==> src/rtl/life_pkg.sv <==
// Shared types and constants for the Game-of-Life board sequencer.
//   ROWS/ROW_W : board geometry (8x8, one byte per row)
//   row_t      : one board row
//   addr_t     : row index; 3-bit arithmetic gives the toroidal mod-8 wrap for free
//   seq_state_t: sequencer state
package life_pkg;
  localparam int ROWS   = 8;
  localparam int ROW_W  = 8;
  localparam int ADDR_W = 3;

  typedef logic [ROW_W-1:0]  row_t;
  typedef logic [ADDR_W-1:0] addr_t;

  typedef enum logic [1:0] {
    DISPLAY = 2'd0,
    LOAD    = 2'd1,
    COMPUTE = 2'd2
  } seq_state_t;
endpackage

==> src/rtl/life_shadow_buf.sv <==
// Shadow copy of the board used during an update pass.
// Writes land at waddr on the rising edge; reads are combinational and return
// the centre row at raddr plus its toroidal neighbours above and below.
//   clk    in  clock
//   we     in  write enable
//   waddr  in  write row index
//   wdata  in  write row data
//   raddr  in  centre row index
//   row_c  out shadow[raddr]
//   row_a  out shadow[(raddr-1) mod 8]
//   row_b  out shadow[(raddr+1) mod 8]
module life_shadow_buf
  import life_pkg::*;
(
  input  logic  clk,
  input  logic  we,
  input  addr_t waddr,
  input  row_t  wdata,
  input  addr_t raddr,
  output row_t  row_c,
  output row_t  row_a,
  output row_t  row_b
);
  row_t  cells [ROWS];
  addr_t addr_a;
  addr_t addr_b;

  always_ff @(posedge clk) begin
    if (we) cells[waddr] <= wdata;
  end

  // 3-bit wrap-around implements the torus vertically.
  assign addr_a = raddr - 3'd1;
  assign addr_b = raddr + 3'd1;

  assign row_c = cells[raddr];
  assign row_a = cells[addr_a];
  assign row_b = cells[addr_b];
endmodule

==> src/rtl/life_sequencer.sv <==
// Board memory sequencer: arbitrates the 8x8 board memory between the LED
// display scan, host row writes and the generation update pass.
//   ph1            in  system clock (rising edge)
//   reset          in  synchronous active-high reset
//   run_en         in  automatic generation every FRAMES_PER_GEN frames
//   step           in  pulse: one generation at the next frame boundary
//   host_we/addr/wdata in  host row write (held until host_ready)
//   host_ready     out host write accepted this cycle
//   mem_addr/we/wdata  out board memory port; mem_rdata in (combinational)
//   dec_row_in/a/b out  rows fed to the external decoder (0 outside COMPUTE)
//   dec_row_out    in  decoder next-generation centre row
//   disp_addr/row/valid out registered row for the display controller
//   busy           out update pass in progress
//   gen_done       out pulse after the last write-back of a pass
//   gen_count      out completed generations (wrapping)
module life_sequencer
  import life_pkg::*;
#(
  parameter int FRAMES_PER_GEN = 64,
  parameter int GEN_CNT_W      = 16
) (
  input  logic                 ph1,
  input  logic                 reset,
  input  logic                 run_en,
  input  logic                 step,
  input  logic                 host_we,
  input  logic [2:0]           host_addr,
  input  logic [7:0]           host_wdata,
  output logic                 host_ready,
  output logic [2:0]           mem_addr,
  output logic                 mem_we,
  output logic [7:0]           mem_wdata,
  input  logic [7:0]           mem_rdata,
  output logic [7:0]           dec_row_in,
  output logic [7:0]           dec_row_a,
  output logic [7:0]           dec_row_b,
  input  logic [7:0]           dec_row_out,
  output logic [2:0]           disp_addr,
  output logic [7:0]           disp_row,
  output logic                 disp_valid,
  output logic                 busy,
  output logic                 gen_done,
  output logic [GEN_CNT_W-1:0] gen_count
);
  localparam logic [7:0] FC_LAST = 8'(FRAMES_PER_GEN - 1);

  seq_state_t state, state_n;
  addr_t      disp_ptr;
  addr_t      pass_ptr;   // ld_ptr in LOAD, r in COMPUTE
  logic [7:0] frame_cnt;
  logic       step_pend;

  logic rd_cycle;
  logic boundary;
  logic trigger;
  logic sh_we;
  row_t sh_c, sh_a, sh_b;

  life_shadow_buf u_shadow (
    .clk   (ph1),
    .we    (sh_we),
    .waddr (pass_ptr),
    .wdata (mem_rdata),
    .raddr (pass_ptr),
    .row_c (sh_c),
    .row_a (sh_a),
    .row_b (sh_b)
  );

  assign busy = (state != DISPLAY);

  always_comb begin
    state_n    = state;
    mem_addr   = disp_ptr;
    mem_we     = 1'b0;
    mem_wdata  = '0;
    host_ready = 1'b0;
    rd_cycle   = 1'b0;
    boundary   = 1'b0;
    trigger    = 1'b0;
    sh_we      = 1'b0;
    dec_row_in = '0;
    dec_row_a  = '0;
    dec_row_b  = '0;
    case (state)
      DISPLAY: begin
        if (host_we) begin
          // Host write steals the cycle; a boundary due now slips by one.
          mem_addr   = host_addr;
          mem_we     = 1'b1;
          mem_wdata  = host_wdata;
          host_ready = 1'b1;
        end else begin
          rd_cycle = 1'b1;
          boundary = (disp_ptr == 3'd7);
          trigger  = boundary && (step_pend || (run_en && frame_cnt == FC_LAST));
          if (trigger) state_n = LOAD;
        end
      end
      LOAD: begin
        mem_addr = pass_ptr;
        sh_we    = 1'b1;
        if (pass_ptr == 3'd7) state_n = COMPUTE;
      end
      COMPUTE: begin
        // Reads come from the shadow copy, so in-order write-back is safe.
        mem_addr   = pass_ptr;
        mem_we     = 1'b1;
        mem_wdata  = dec_row_out;
        dec_row_in = sh_c;
        dec_row_a  = sh_a;
        dec_row_b  = sh_b;
        if (pass_ptr == 3'd7) state_n = DISPLAY;
      end
      default: state_n = DISPLAY;
    endcase
  end

  always_ff @(posedge ph1) begin
    if (reset) begin
      state      <= DISPLAY;
      disp_ptr   <= '0;
      pass_ptr   <= '0;
      frame_cnt  <= '0;
      step_pend  <= 1'b0;
      gen_count  <= '0;
      gen_done   <= 1'b0;
      disp_valid <= 1'b0;
      disp_addr  <= '0;
      disp_row   <= '0;
    end else begin
      state      <= state_n;
      gen_done   <= 1'b0;
      disp_valid <= rd_cycle;

      if (rd_cycle) begin
        disp_addr <= disp_ptr;
        disp_row  <= mem_rdata;
        disp_ptr  <= disp_ptr + 3'd1;
      end

      // frame_cnt stops at the last value so run_en fires at the next boundary.
      if (boundary) begin
        if (trigger)                 frame_cnt <= '0;
        else if (frame_cnt != FC_LAST) frame_cnt <= frame_cnt + 8'd1;
      end

      // A step landing on the trigger cycle is absorbed into this pass.
      if (trigger)   step_pend <= 1'b0;
      else if (step) step_pend <= 1'b1;

      if (trigger)              pass_ptr <= '0;
      else if (state != DISPLAY) pass_ptr <= pass_ptr + 3'd1;

      if (state == COMPUTE && pass_ptr == 3'd7) begin
        gen_done  <= 1'b1;
        gen_count <= gen_count + 1'b1;
        disp_ptr  <= '0;
      end
    end
  end
endmodule

==> config.mk <==
export PLATFORM = asap7
export DESIGN_NAME = life_sequencer
export DESIGN_NICKNAME = d
export VERILOG_FILES = /design/src/rtl/life_pkg.sv /design/src/rtl/life_shadow_buf.sv /design/src/rtl/life_sequencer.sv
export SDC_FILE = /design/constraint.sdc
export NUM_CORES = 1
export LEC_CHECK = 0
export BUFFER_PORTS_ARGS = -buffer_cell BUFx4_ASAP7_75t_R
export CAP_MARGIN = 20
export CORE_UTILIZATION = 54
export CORNER = WC
export CTS_BUF_LIST = BUFx2_ASAP7_75t_R
export CTS_CLUSTER_DIAMETER = 8
export DETAILED_ROUTE_END_ITERATION = 16
export PLACE_DENSITY = 0.8
export RECOVER_POWER = 25
export SYNTH_ARGS = -nofsm -noshare
export SYNTH_HDL_FRONTEND = slang
export SYNTH_SLANG_ARGS = --single-unit
==> constraint.sdc <==
# times in ps, capacitances in fF
create_clock -name ph1 -period 460 [get_ports ph1]
set_input_delay 46 -clock ph1 [delete_from_list [all_inputs] [get_ports ph1]]
set_output_delay 46 -clock ph1 [all_outputs]
set_load 5 [all_outputs]
=== After elaboration in Yosys (flattened, before gate mapping) ===
Memory sizes are Yosys's and may differ from the RTL's. A register that Yosys moved wholly into a read port is not among the register bits.
Cells that the tools add are included.

* Reductions and logical operators: 12
* Div/mod/pow operators: 0
* Mux-type cells: 29
* Bitwise logic cells: 0
* $lt $le $gt $ge: 0
* Shifts and indexed selects: 0
* Eq/ne operators: 10
* Add/subtract/negate cells: 5
* Multipliers: 0

{| class="wikitable"
|+ Operators by type and width
! kind !! count
|-
| 2-to-1 mux 8 bit || 6
|-
| adder 16 x 1 -> 16 bit, second input constant || 1
|-
| case mux 8 bit (2 select lines) || 1
|-
| 2-to-1 mux 1 bit || 12
|-
| 2-to-1 mux 3 bit || 3
|-
| adder 8 x 1 -> 8 bit, second input constant || 1
|-
| == test 8 x 6 -> 1 bit, second input constant || 1
|-
| 2-to-1 mux 2 bit || 4
|-
| != test 2 bit, second input constant || 4
|-
| != test 8 x 6 -> 1 bit, second input constant || 1
|-
| adder 3 x 1 -> 3 bit, second input constant || 2
|-
| == test 3 bit, second input constant || 2
|-
| case mux 2 bit (3 select lines) || 1
|-
| case mux 3 bit (2 select lines) || 1
|-
| OR reduction 2 bit || 3
|-
| AND reduction 4 bit || 1
|-
| nonzero test 2 bit || 2
|-
| logical AND 1 bit || 3
|-
| subtractor 3 x 1 -> 3 bit, second input constant || 1
|-
| == test 2 x 1 -> 1 bit, second input constant || 1
|-
| == test 2 bit, second input constant || 1
|-
| logical NOT 2 bit || 1
|-
| case mux 1 bit (2 select lines) || 1
|-
| AND reduction 2 bit || 1
|-
| logical OR 1 bit || 1
|}

* Bits in writable memories: 64
* Bits of input ports: 32
* Word-level logic and storage cells: 67
* Output and inout bits: 67
* Memories kept: 1
* Bits in latches: 0
* ROM bits: 0
* Register bits after elaboration: 46

{| class="wikitable"
|+ Memory list
! memory !! depth !! width !! read ports !! clocked after Yosys merged registers in !! wr ports !! line !! RTL
|-
| u_shadow.cells || 8 || 8 || 3 || 1 || 1 || life_shadow_buf.sv:24 || <nowiki>row_t cells [ROWS];</nowiki>
|}

=== Depth between registers and ports, before layout ===
Gate-level depths: netlist (run 1).

* Word-level depth: 8
* Gate-level depth with buffers: 8
* Gate-level depth less buffers: 5

=== Modules after synthesis ===
From an unflattened synthesis (run 1), not the netlist that was laid out.

* Cell total of the unflattened synthesis: 862
* Area, all modules: 102.206 µm²

{| class="wikitable"
|+ By module, submodules not included
! module !! area an instance (µm²) !! seq. area each (µm²) !! cells an instance !! instances
|-
| life_shadow_buf || 62.198 || 18.662 || 521 || 1
|-
| life_sequencer || 40.008 || 13.414 || 341 || 1
|}

=== Worst setup path after synthesis (run 1) ===
No wires, ideal clock.

* Path kind: register to register
* Start point: reg pass_ptr[1]
* End point: reg gen_count[11]
* Library setup time: 29.1 ps
* Cell stages (with the launch flop): 9
* Required time: 430.9 ps
* Data arrival time: 457.3 ps
* Clock period less this slack: 486.4 ps
* Setup slack: -26.4 ps
* Path buffers: 3
* Path through: DFFHQNx1 -> BUFx6f -> OR3x1 -> BUFx3 -> OR5x1 -> BUFx3 -> OR5x1 -> NAND2x1 -> AND3x2

* Longest elaborated chain between the ends: 2

{| class="wikitable"
|+ Ends and longest elaborated chain
! what !! line !! RTL
|-
| start: declaration || life_sequencer.sv:49 || <nowiki>addr_t pass_ptr;</nowiki>
|-
| start signal: assignment || life_sequencer.sv:153 || <nowiki>else if (state != DISPLAY) pass_ptr <= pass_ptr + 3'd1;</nowiki>
|-
| == test 3 bit || life_sequencer.sv:155 || <nowiki>if (state == COMPUTE && pass_ptr == 3'd7) begin</nowiki>
|-
| logical AND 1 bit || life_sequencer.sv:155 ||
|-
| end signal: assignment || life_sequencer.sv:157 || <nowiki>gen_count <= gen_count + 1'b1;</nowiki>
|-
| end: declaration || life_sequencer.sv:43 || <nowiki>output logic [GEN_CNT_W-1:0] gen_count</nowiki>
|}

No other way between the ends.
A chain may end at the register's enable or synchronous reset.

=== Final worst setup path (run 1) ===
* Start point: reg pass_ptr[1]
* End point: out dec_row_a[6]

* Longest elaborated chain between the ends: 3

{| class="wikitable"
|+ Ends and longest elaborated chain
! what !! line !! RTL
|-
| subtractor 3 x 1 -> 3 bit || life_shadow_buf.sv:33 || <nowiki>assign addr_a = raddr - 3'd1;</nowiki>
|-
| memory read (8 x 8 bit) || - ||
|-
| 2-to-1 mux 8 bit || life_sequencer.sv:85 || <nowiki>case (state)</nowiki>
|-
| end: declaration || life_sequencer.sv:35 || <nowiki>output logic [7:0] dec_row_a,</nowiki>
|}

No other way between the ends.

==> results of run 1 <==
cell type report:
class	count	area [sq um]	share of cell area, %
Tap cell	100	2.92	2.28
Timing Repair Buffer	226	27.7	21.6
Multi-Input combinational cell	580	57.6	45.0
Inverter	84	3.97	3.10
Clock inverter	15	1.59	1.24
Sequential cell	113	33.0	25.8
Clock buffer	17	1.24	0.968
what timing repair did:
action	CTS	global route
setup buffers	23	16
gates cloned	11	7
setup endpoints to repair	42	80
hold buffers	24	3
pin swaps	17	13
resized for setup	110	108
hold endpoints to repair	73	8
per-layer routing:
metal  routed length [um]  share of wire (%)
M4                    350                 14
M5                     78                3.1
M2                    871                 34
M3                   1240                 49
M7                      1              0.039
M6                      0                  0
flip-flops by register name, summed over array words and instances, names as in the netlist, 2 cells and up, named ones only:
signal,cells
disp_ptr,3
disp_row,8
state,2
gen_count,16
frame_cnt,8
disp_addr,3
u_shadow.cells,64
pass_ptr,3
worst min-delay path by stage:
stage          slack, ps  startpoint  cells past startpoint                    endpoint
2_1_floorplan         63        step                      1      step_pend$_SDFFE_PP0P_
3_3_place_gp          87       reset                      2       state[1]$_SDFFE_PP0P_
3_5_place_dp          88       reset                      2       state[1]$_SDFFE_PP0P_
4_1_cts              0.6       reset                      4  gen_count[13]$_SDFFE_PP0P_
5_1_grt                2     host_we                      4    disp_ptr[0]$_SDFFE_PP0P_
6_report              11     host_we                      4    disp_ptr[0]$_SDFFE_PP0P_
critical path, stage by stage (launching register included):
cell      delay, ps
DFFHQNx3        129
BUFx12f          44
XNOR2x2          45
OA211x2          56
OR3x1            44
OA211x2          58
BUFx6f           34
through the flow:
stage          area [sq um]  utilization, %
6_report                128            69.7
5_1_grt                 128            69.7
3_3_place_gp            111            60.5
2_1_floorplan           101               -
3_5_place_dp            111            60.5
4_1_cts                 123            66.8
report_power, final:
part           total, mW  switching [mW]  leakage, nW  internal [mW]
logic             0.0456          0.0199         1980         0.0238
clock network      0.146           0.102         38.8         0.0443
registers          0.235         0.00288          293          0.232
total              0.427           0.125         2320          0.300
layout by cell type, fill, tap and decap left out, types with 2 or more instances in the layout:
cell type and instances:
INVx1 79, AND3x1 31, BUFx12f 24, AO221x1 2
OAI21x1 7, AND3x4 2, INVx3 3, OR4x1 12
INVx6 3, OA21x2 68, OR3x1 67, DFFHQNx2 4
INVx2 2, BUFx6f 55, NAND2x1 159, INVx4 5
BUFx2 68, AND2x2 18, AOI21x1 6, OA211x2 106
AO32x1 10, DFFHQNx1 108, AND3x2 4, OR5x1 5
BUFx3 21, AOI211x1 2, NOR2x1 25, OR2x2 7
XNOR2x2 11, BUFx4 63, AO21x1 31, BUFx4f 12
INVx5 5, NAND2x2 3
logic make-up (layout without fill, tap and decap cells):
logic type	count (synthesis)	in the layout	synth area share, %
AO/OA/AOI/OAI	233	233	25.2
AND/OR/NAND/NOR	333	335	29.1
buffers and inverters	186	342	11.2
XOR/XNOR	12	12	1.90
flip-flops	113	113	32.6
==> impl_metrics.prom, run 1 <==
# TYPE chip_impl_metric gauge
chip_impl_metric{name="post_layout_instance_count_excluding_filler_cells",unit=""} 1135
chip_impl_metric{name="finalCriticalPeriod",unit="ps"} 583
chip_impl_metric{name="timing.final.setup_violations",unit=""} 60
chip_impl_metric{name="synth-seq-area-share",unit="%"} 32.6
chip_impl_metric{name="num-fill-cells",unit=""} 868
chip_impl_metric{name="drt_first_iter_violations",unit=""} 231
chip_impl_metric{name="area.growth.synth_to_final",unit="%"} 26.7
chip_impl_metric{name="ctsHtreeMaxLevel",unit=""} 4
chip_impl_metric{name="floorplan.rows",unit=""} 50
chip_impl_metric{name="post-synth-top-area-fraction",unit="%"} 32.6
chip_impl_info{name="tritoncts",value="done"} 1
chip_impl_metric{name="wire_length_of_the_first_global_routing_pass",unit="um"} 3780
chip_impl_info{name="rsz0062_at_grt",value="true"} 1
chip_impl_metric{name="ys_seq_elements",unit=""} 113
chip_impl_metric{name="dp.cells",unit=""} 1022
chip_impl_metric{name="placement.setup.worst_slack",unit="ps"} 1.76
chip_impl_metric{name="finClkSkew",unit="ps"} 13.1
chip_impl_info{name="status",value="finished with violations"} 1
chip_impl_metric{name="postRouteAntennaNets",unit=""} 0
chip_impl_metric{name="worstMarginPinSlew",unit="ps"} 154
chip_impl_metric{name="fin_worst_hold_slack",unit="ps"} 10.6
chip_impl_info{name="critical_path.reg2reg.startpoint",value="pass_ptr[1]$_SDFFE_PP0P_"} 1
chip_impl_metric{name="globalRoutem3Util",unit="%"} 24.2
chip_impl_metric{name="setup_ws",unit="ps"} -123
chip_impl_metric{name="drt-pass1-iter-count",unit=""} 4
chip_impl_metric{name="die_height",unit="um"} 15.7
chip_impl_metric{name="grtUsagem2",unit="%"} 27.0
chip_impl_metric{name="num_vias",unit=""} 8652
chip_impl_metric{name="worst_slew_margin_rel",unit="%"} 52.0
chip_impl_metric{name="io_buffers",unit=""} 98
chip_impl_info{name="cell_type_with_the_highest_aggregate_area_in_the_netlist",value="DFFHQNx1"} 1
chip_impl_metric{name="synth_cell_types",unit=""} 25
chip_impl_metric{name="achievable-frequency",unit="GHz"} 1.71
chip_impl_metric{name="final_period_util",unit="%"} 127
chip_impl_metric{name="finalPower",unit="mW"} 0.427
chip_impl_info{name="cts-root-buf",value="BUFx2"} 1
chip_impl_metric{name="cellPowerDensity",unit="nW/um^2"} 3330
chip_impl_metric{name="worst_skew_pair_later_pin_latency",unit="ps"} 128
chip_impl_metric{name="grt_max_degree",unit=""} 32
chip_impl_metric{name="cts_buffer_depth",unit=""} 2
chip_impl_info{name="endpoint",value="dec_row_a[6]"} 1
chip_impl_info{name="r2r-end",value="gen_count[12]$_SDFFE_PP0P_"} 1
chip_impl_metric{name="num_antenna_cells",unit=""} 0
chip_impl_metric{name="total_leakage_power",unit="nW"} 2320
chip_impl_info{name="timing.hold.worst.class",value="input pin to flip-flop"} 1
chip_impl_metric{name="worstPathRequired",unit="ps"} 414
chip_impl_metric{name="globalplace.congestion",unit=""} 0.594
chip_impl_metric{name="cts_sinks",unit=""} 113
chip_impl_metric{name="io_pins",unit=""} 99
chip_impl_metric{name="worst_ep_arrival_time",unit="ps"} 537
chip_impl_metric{name="post_detailed_routing_wire_length",unit="um"} 2550
chip_impl_metric{name="core_area",unit="sq um"} 184
chip_impl_metric{name="remaining_drc_errors",unit=""} 0
chip_impl_info{name="startpoint_type",value="flip-flop"} 1
chip_impl_metric{name="finalHoldViolCount",unit=""} 0
chip_impl_metric{name="vias_per_cell",unit=""} 7.62
chip_impl_metric{name="timing.final.max_slew_violations",unit=""} 0
chip_impl_metric{name="layout-drive-gt1-share",unit="%"} 47.3
chip_impl_info{name="cp-startpoint",value="pass_ptr[1]$_SDFFE_PP0P_"} 1
chip_impl_metric{name="r2r.worst_path.cells",unit=""} 6
chip_impl_metric{name="m4_usage",unit="%"} 4.28
chip_impl_metric{name="die-width",unit="um"} 15.7
chip_impl_metric{name="reg2reg_setup_slack",unit="ps"} -27
chip_impl_metric{name="place_hpwl",unit="um"} 1580
chip_impl_metric{name="final.setup.tns",unit="ps"} -3089
chip_impl_metric{name="cts.clk_slew.worst_paths",unit="ps"} 57
chip_impl_metric{name="tritoncts.num_buffers",unit=""} 17
chip_impl_metric{name="initial_core_util",unit="%"} 55.0
chip_impl_metric{name="grt.overflow.total",unit=""} 0
chip_impl_info{name="endpoint_kind",value="output pin"} 1
chip_impl_metric{name="grt_usage",unit="%"} 12.0
chip_impl_metric{name="synth-warning-count",unit=""} 1
chip_impl_metric{name="worst_ir_drop_vdd",unit="mV"} 1.44
chip_impl_metric{name="dieArea",unit="sq um"} 246
chip_impl_info{name="ys_dominant_reg_cell",value="DFFHQNx1"} 1
chip_impl_metric{name="syn-num-nets",unit=""} 909
chip_impl_metric{name="worst-path-max-fanout",unit=""} 7
chip_impl_metric{name="finalNetCount",unit=""} 1054
chip_impl_metric{name="drv_cap",unit=""} 0
chip_impl_info{name="post_synth_main_area_contributors",value="DFFHQNx1 (33%), NAND2x1 (14%), OA211x2 (12%), BUFx2 (7.1%), OA21x2 (6.9%)"} 1
chip_impl_info{name="worst-setup-path-type",value="flip-flop to output pin"} 1
chip_impl_metric{name="per_cell_routed_wire_length",unit="um"} 2.24
chip_impl_metric{name="postSynthCellCount",unit=""} 877
chip_impl_metric{name="synth.avg_cell_area",unit="sq um"} 0.115
chip_impl_info{name="violations_in_the_final_reports",value="negative setup slack"} 1
chip_impl_info{name="grt-busiest-layer",value="M2"} 1
chip_impl_metric{name="mappedNetlistArea",unit="sq um"} 101
chip_impl_metric{name="vias_in_the_first_global_route",unit=""} 7539
chip_impl_info{name="synth_top_cells_by_count",value="NAND2x1 (162), DFFHQNx1 (113), OA211x2 (106), BUFx2 (98), INVx1 (84)"} 1
chip_impl_info{name="synth_most_common_cell",value="NAND2x1"} 1
chip_impl_metric{name="ys_async_sr_fraction",unit="%"} 0
(Power assumes the default switching activity.)
==> inputs of run 2 (changes only) <==
--- a/config.mk
+++ b/config.mk
@@ -7,12 +7,12 @@
 export LEC_CHECK = 0
 export BUFFER_PORTS_ARGS = -buffer_cell BUFx4_ASAP7_75t_R
 export CAP_MARGIN = 20
-export CORE_UTILIZATION = 54
+export CORE_UTILIZATION = 60
 export CORNER = WC
 export CTS_BUF_LIST = BUFx2_ASAP7_75t_R
 export CTS_CLUSTER_DIAMETER = 8
 export DETAILED_ROUTE_END_ITERATION = 16
-export PLACE_DENSITY = 0.8
+export PLACE_DENSITY = 0.84
 export RECOVER_POWER = 25
 export SYNTH_ARGS = -nofsm -noshare
 export SYNTH_HDL_FRONTEND = slang
==> constraint.sdc (replaced) <==
# times in ps, capacitances in fF
create_clock -name ph1 -period 650 [get_ports ph1]
set_input_delay 65 -clock ph1 [delete_from_list [all_inputs] [get_ports ph1]]
set_output_delay 65 -clock ph1 [all_outputs]
set_load 5 [all_outputs]
==> run 2 against run 1 <==
Compared with the run above: the flow now finishes without violations; clock-buffer cell count unchanged; combinational power decreased by 35%; register-to-register slack better by 100 ps; critical path type unchanged.
==> impl_metrics.prom, run 2 (synthesis gave the netlist of run 1 again) <==
# TYPE chip_impl_metric gauge
chip_impl_info{name="top_register",value="u_shadow.cells"} 1
chip_impl_metric{name="worstMarginPinSlew",unit="ps"} 263
chip_impl_info{name="largest_registers",value="u_shadow.cells x64, gen_count x16"} 1
chip_impl_metric{name="ctsHtreeMaxLevel",unit=""} 4
chip_impl_metric{name="vias_in_the_first_global_route",unit=""} 7291
chip_impl_info{name="status",value="finished, final reports clean"} 1
chip_impl_metric{name="die-width",unit="um"} 15.0
chip_impl_metric{name="dieArea",unit="sq um"} 224
chip_impl_info{name="most_common_cell_after_layout_fill_and_taps_aside",value="NAND2x1"} 1
chip_impl_metric{name="cts.clk_slew.worst_paths",unit="ps"} 56
chip_impl_metric{name="place_hpwl",unit="um"} 1600
chip_impl_metric{name="route.m3.wl",unit="um"} 1150
chip_impl_metric{name="num-fill-cells",unit=""} 883
chip_impl_metric{name="grt.overflow.total",unit=""} 0
chip_impl_metric{name="r2r.worst_path.cells",unit=""} 6
chip_impl_metric{name="worstPathRequired",unit="ps"} 585
chip_impl_metric{name="worst_ep_arrival_time",unit="ps"} 580
chip_impl_metric{name="worst-path-max-fanout",unit=""} 72
chip_impl_info{name="r2r-end",value="gen_count[12]$_SDFFE_PP0P_"} 1
chip_impl_metric{name="total_leakage_power",unit="nW"} 1810
chip_impl_metric{name="cts_buffer_depth",unit=""} 2
chip_impl_metric{name="cellPowerDensity",unit="nW/um^2"} 2600
chip_impl_metric{name="drt_first_iter_violations",unit=""} 279
chip_impl_metric{name="worst_slew_margin_rel",unit="%"} 17.8
chip_impl_metric{name="per_cell_routed_wire_length",unit="um"} 2.17
chip_impl_metric{name="reg2reg_setup_slack",unit="ps"} 75
chip_impl_metric{name="finalNetCount",unit=""} 966
chip_impl_metric{name="worst_skew_pair_later_pin_latency",unit="ps"} 126
chip_impl_metric{name="finalHoldViolCount",unit=""} 0
chip_impl_info{name="cp-startpoint",value="pass_ptr[1]$_SDFFE_PP0P_"} 1
chip_impl_metric{name="grt_usage",unit="%"} 12.1
chip_impl_metric{name="final.setup.tns",unit="ps"} 0
chip_impl_metric{name="timing.final.setup_violations",unit=""} 0
chip_impl_info{name="tritoncts",value="done"} 1
chip_impl_info{name="critical_path.reg2reg.startpoint",value="pass_ptr[1]$_SDFFE_PP0P_"} 1
chip_impl_info{name="endpoint_kind",value="output pin"} 1
chip_impl_metric{name="vias_per_cell",unit=""} 7.64
chip_impl_metric{name="postRouteAntennaNets",unit=""} 0
chip_impl_metric{name="grt_max_degree",unit=""} 73
chip_impl_metric{name="worst_ir_drop_vdd",unit="mV"} 0.952
chip_impl_metric{name="globalplace.congestion",unit=""} 0.604
chip_impl_metric{name="io_pins",unit=""} 99
chip_impl_metric{name="finalPower",unit="mW"} 0.293
chip_impl_metric{name="core_area",unit="sq um"} 164
chip_impl_metric{name="final_period_util",unit="%"} 99.2
chip_impl_metric{name="die_height",unit="um"} 15.0
chip_impl_metric{name="drt-pass1-iter-count",unit=""} 4
chip_impl_info{name="holdCritStartpoint",value="mem_rdata[5]"} 1
chip_impl_info{name="layout.cells.most_common_list",value="NAND2x1 (160), DFFHQNx1 (109), OA211x2 (106)"} 1
chip_impl_info{name="worst-setup-path-type",value="flip-flop to output pin"} 1
chip_impl_metric{name="tritoncts.num_buffers",unit=""} 17
chip_impl_metric{name="area.growth.synth_to_final",unit="%"} 11.5
chip_impl_metric{name="remaining_drc_errors",unit=""} 0
chip_impl_metric{name="cts_sinks",unit=""} 113
chip_impl_info{name="endpoint",value="dec_row_a[4]"} 1
chip_impl_metric{name="m4_routed_wl",unit="um"} 267
chip_impl_metric{name="finalCriticalPeriod",unit="ps"} 645
chip_impl_metric{name="post_detailed_routing_wire_length",unit="um"} 2260
chip_impl_metric{name="wire_length_of_the_first_global_routing_pass",unit="um"} 3530
chip_impl_metric{name="largest_register_ffs",unit=""} 64
chip_impl_metric{name="io_buffers",unit=""} 98
chip_impl_metric{name="layout-drive-gt1-share",unit="%"} 41.8
chip_impl_metric{name="floorplan.rows",unit=""} 47
chip_impl_metric{name="finClkSkew",unit="ps"} 12.0
chip_impl_metric{name="timing.final.max_slew_violations",unit=""} 0
chip_impl_metric{name="drv_cap",unit=""} 0
chip_impl_info{name="timing.hold.worst.class",value="input pin to flip-flop"} 1
chip_impl_metric{name="num_antenna_cells",unit=""} 0
chip_impl_metric{name="initial_core_util",unit="%"} 61.7
chip_impl_metric{name="routedLengthm2",unit="um"} 770
chip_impl_info{name="startpoint_type",value="flip-flop"} 1
chip_impl_metric{name="fin_worst_hold_slack",unit="ps"} 14.8
chip_impl_metric{name="achievable-frequency",unit="GHz"} 1.55
chip_impl_metric{name="num_vias",unit=""} 7954
chip_impl_info{name="rsz0062_at_grt",value="true"} 1
chip_impl_info{name="cts-root-buf",value="BUFx2"} 1
[run 2: layer usage]
layer,global-route usage [%],up-vias,part of all wire [%]
M6,0,0,0.044
M2,25.5,4219,34
M7,0,-,0
M5,3.05,2,3.0
M3,25.7,576,51
M4,4.37,82,12
M1,-,3075,-
[run 2: report_power, final]
group	internal [mW]	switching (mW)	leakage, nW
clock	0.0288	0.0679	33.7
sequential	0.164	0.00205	292
combinational	0.0148	0.0133	1480
total	0.208	0.0833	1810
[run 2: area by class of cell]
class / instances / area (sq um) / area share (%)
repair buffers: 140 / 13.8 / 12.2
multi-input cells: 578 / 57.0 / 50.6
well taps: 94 / 2.74 / 2.43
flip-flops and latches: 113 / 33.0 / 29.3
clock buffers: 17 / 1.24 / 1.10
clock inverters: 15 / 1.17 / 1.03
inverters: 84 / 3.76 / 3.34
[run 2: critical path, stage by stage, from the launching register on]
cell      delay, ps
DFFHQNx3        142
BUFx10           70
OA211x2          79
OR3x1            46
AND3x1           29
BUFx4            49
[run 2: how the worst min path moves through the flow]
| stage | endpoint | slack [ps] | cells after the start |
|---|---|---|---|
| 4_1_cts | step_pend$_SDFFE_PP0P_ | 3 | 3 |
| 3_5_place_dp | gen_count[13]$_SDFFE_PP0P_ | 92 | 1 |
| 2_1_floorplan | step_pend$_SDFFE_PP0P_ | 82 | 1 |
| 6_report | u_shadow.cells[3][5]$_DFFE_PP_ | 15 | 3 |
| 5_1_grt | u_shadow.cells[3][6]$_DFFE_PP_ | 2 | 3 |
| 3_3_place_gp | gen_count[13]$_SDFFE_PP0P_ | 92 | 1 |
[run 2: what timing repair did]
action,4_1_cts,5_1_grt
hold buffers,11,3
setup buffers,3,8
pin swaps,1,1
resized for setup,8,16
endpoints found under the hold margin,68,4
setup endpoints to repair,16,20
[run 2: per-stage QoR]
stage	cell area (sq um)	std cells	util, %	setup WS (ps)
floorplan	101	877	-	164
global placement	108	984	65.7	108
detailed placement	108	984	65.7	105
CTS	111	1030	68.0	0.379
global route	113	1041	68.8	-5.14
finish	113	1041	68.8	5.13
==> inputs of run 3 (changes only) <==
--- a/config.mk
+++ b/config.mk
@@ -7,12 +7,14 @@
 export LEC_CHECK = 0
 export BUFFER_PORTS_ARGS = -buffer_cell BUFx4_ASAP7_75t_R
 export CAP_MARGIN = 20
-export CORE_UTILIZATION = 60
+export CELL_PAD_IN_SITES_DETAIL_PLACEMENT = 0
+export CELL_PAD_IN_SITES_GLOBAL_PLACEMENT = 1
+export CORE_UTILIZATION = 47
 export CORNER = WC
 export CTS_BUF_LIST = BUFx2_ASAP7_75t_R
 export CTS_CLUSTER_DIAMETER = 8
 export DETAILED_ROUTE_END_ITERATION = 16
-export PLACE_DENSITY = 0.84
+export PLACE_DENSITY_LB_ADDON = 0.1
 export RECOVER_POWER = 25
 export SYNTH_ARGS = -nofsm -noshare
 export SYNTH_HDL_FRONTEND = slang
==> run 3 against run 2 <==
Compared with the run above: register-to-register slack got worse by 60 ps; critical endpoint is now dec_row_b[4]; die area rose by 24%; worst hold slack better by 0.89 ps; critical path depth rose by 2; non-clock buffer count rose by 9; clock skew is 0.69 ps higher; core utilization shrank 15 points; global-route usage is 1.9 points lower; routed wire length is 4.7% higher; cell count up 2.2%; worst setup slack improved by 9.7 ps.
==> impl_metrics.prom, run 3 (synthesis gave the netlist of run 1 again) <==
# TYPE chip_impl_metric gauge
chip_impl_metric{name="vias_per_cell",unit=""} 7.38
chip_impl_metric{name="dp.cells",unit=""} 998
chip_impl_metric{name="final.setup.tns",unit="ps"} 0
chip_impl_metric{name="area.growth.synth_to_final",unit="%"} 12.9
chip_impl_metric{name="core_area",unit="sq um"} 213
chip_impl_metric{name="io_pins",unit=""} 99
chip_impl_metric{name="finalPower",unit="mW"} 0.293
chip_impl_metric{name="finalCriticalPeriod",unit="ps"} 635
chip_impl_metric{name="worst_ep_arrival_time",unit="ps"} 570
chip_impl_metric{name="drv_cap",unit=""} 0
chip_impl_metric{name="stdcell_area",unit="sq um"} 114
chip_impl_info{name="worst-setup-path-type",value="flip-flop to output pin"} 1
chip_impl_info{name="cts-root-buf",value="BUFx2"} 1
chip_impl_metric{name="initial_core_util",unit="%"} 47.4
chip_impl_metric{name="ctsHtreeMaxLevel",unit=""} 4
chip_impl_metric{name="worstPathRequired",unit="ps"} 585
chip_impl_metric{name="finalNetCount",unit=""} 975
chip_impl_metric{name="routedLengthm2",unit="um"} 912
chip_impl_metric{name="num_vias",unit=""} 7852
chip_impl_metric{name="worst-path-max-fanout",unit=""} 6
chip_impl_info{name="startpoint_type",value="flip-flop"} 1
chip_impl_metric{name="final_period_util",unit="%"} 97.7
chip_impl_metric{name="finalHoldViolCount",unit=""} 0
chip_impl_metric{name="drt-pass1-iter-count",unit=""} 4
chip_impl_metric{name="drt_first_iter_violations",unit=""} 158
chip_impl_info{name="highest-signal-layer",value="M5"} 1
chip_impl_metric{name="worst_skew_pair_later_pin_latency",unit="ps"} 125
chip_impl_metric{name="largest_register_ffs",unit=""} 64
chip_impl_metric{name="grt.overflow.total",unit=""} 0
chip_impl_metric{name="floorplan.rows",unit=""} 54
chip_impl_metric{name="cts_buffer_depth",unit=""} 2
chip_impl_metric{name="dieArea",unit="sq um"} 278
chip_impl_metric{name="globalplace.congestion",unit=""} 0.568
chip_impl_info{name="rsz0062_at_grt",value="true"} 1
chip_impl_metric{name="num_antenna_cells",unit=""} 0
chip_impl_metric{name="post_detailed_routing_wire_length",unit="um"} 2370
chip_impl_info{name="endpoint_kind",value="output pin"} 1
chip_impl_metric{name="remaining_drc_errors",unit=""} 0
chip_impl_metric{name="tritoncts.num_buffers",unit=""} 17
chip_impl_metric{name="wire_length_of_the_first_global_routing_pass",unit="um"} 3650
chip_impl_metric{name="per_cell_routed_wire_length",unit="um"} 2.22
chip_impl_info{name="top_register",value="u_shadow.cells"} 1
chip_impl_metric{name="worstMarginPinSlew",unit="ps"} 272
chip_impl_info{name="most_common_cell_after_layout_fill_and_taps_aside",value="NAND2x1"} 1
chip_impl_metric{name="timing.final.setup_violations",unit=""} 0
chip_impl_metric{name="dpl-instance-area",unit="sq um"} 108
chip_impl_info{name="layout.cells.most_common_list",value="NAND2x1 (160), DFFHQNx1 (108), OA211x2 (106)"} 1
chip_impl_metric{name="place_hpwl",unit="um"} 1660
chip_impl_metric{name="grt_usage",unit="%"} 10.2
chip_impl_metric{name="cts_sinks",unit=""} 113
chip_impl_info{name="largest_registers",value="u_shadow.cells x64, gen_count x16"} 1
chip_impl_metric{name="worst_slew_margin_rel",unit="%"} 14.9
chip_impl_metric{name="achievable-frequency",unit="GHz"} 1.57
chip_impl_metric{name="route.m3.wl",unit="um"} 1230
chip_impl_info{name="status",value="finished, final reports clean"} 1
chip_impl_metric{name="vias_in_the_first_global_route",unit=""} 7227
chip_impl_metric{name="die-width",unit="um"} 16.7
chip_impl_metric{name="post_layout_instance_count_excluding_filler_cells",unit=""} 1064
chip_impl_metric{name="timing.final.max_slew_violations",unit=""} 0
chip_impl_info{name="timing.hold.worst.class",value="input pin to flip-flop"} 1
chip_impl_metric{name="worst_ir_drop_vdd",unit="mV"} 0.865
chip_impl_metric{name="fin_worst_hold_slack",unit="ps"} 15.7
chip_impl_metric{name="total_leakage_power",unit="nW"} 1840
chip_impl_metric{name="io_buffers",unit=""} 98
chip_impl_metric{name="num-fill-cells",unit=""} 1169
chip_impl_metric{name="m4_routed_wl",unit="um"} 180
chip_impl_metric{name="cellPowerDensity",unit="nW/um^2"} 2570
chip_impl_metric{name="grt_max_degree",unit=""} 74
chip_impl_info{name="tritoncts",value="done"} 1
chip_impl_metric{name="cts.clk_slew.worst_paths",unit="ps"} 57
chip_impl_metric{name="postRouteAntennaNets",unit=""} 0
chip_impl_metric{name="die_height",unit="um"} 16.7
chip_impl_metric{name="layout-drive-gt1-share",unit="%"} 42.7
chip_impl_metric{name="finClkSkew",unit="ps"} 12.7
## run 3: changes by cell type in the layout (fill, tap and decap cells not counted), sizes merged
| cell | change |
|---|---|
| BUF | +10 |
| INV | -1 |
## run 3: worst max-delay path, cell delays in order, from the launching register on
cell and delay [ps]:
DFFHQNx3 149, OR3x2 80, BUFx6f 35, NAND2x2 27, BUFx3 43, OR3x1 25, AND3x1 38, BUFx4 46
## run 3: metrics by stage
stage               setup WS (ps)  util, %
floorplan                     164        -
finish                       14.8     53.5
global placement              104     50.7
CTS                         -20.1     52.4
global route                -8.05     53.5
detailed placement            101     50.7
## run 3: worst paths after layout
path                                                 start                              to  slack, ps  cells past startpoint
worst max register to register    pass_ptr[1]$_SDFFE_PP0P_      gen_count[12]$_SDFFE_PP0P_         15                      8
worst min register to register  gen_count[13]$_SDFFE_PP0P_      gen_count[13]$_SDFFE_PP0P_         92                      1
worst max-delay path              pass_ptr[1]$_SDFFE_PP0P_                    dec_row_b[4]         15                      7
worst min-delay path                          mem_rdata[6]  u_shadow.cells[3][6]$_DFFE_PP_         16                      3
## run 3: final cells by class
class | count | area [sq um] | area share [%]
multi-input combinational | 578 | 57.1 | 50.0
sequential | 113 | 33.0 | 29.0
timing repair buffer | 149 | 14.7 | 12.9
inverter | 84 | 3.78 | 3.31
tap | 108 | 3.15 | 2.76
clock buffer | 18 | 1.31 | 1.15
clock inverter | 14 | 1.12 | 0.984
## run 3: per-layer routing
metal	GRT usage, %	vias to the layer above
M1	-	3094
M2	22.1	4269
M3	22.3	434
M4	2.86	55
M5	1.83	0
M6	0	0
M7	0	-
## run 3: where the power goes
group / internal [mW] / total [mW] / switching (mW)
Sequential: 0.164 / 0.166 / 0.00198
Combinational: 0.0147 / 0.0294 / 0.0132
Clock: 0.0298 / 0.0979 / 0.0681
## run 3: what timing repair did
action,CTS,global route
hold endpoints to repair,68,1
setup buffers,3,19
resized for setup,3,29
setup endpoints to repair,24,23
hold buffers,11,1
gates cloned,0,0
pin swaps,0,5
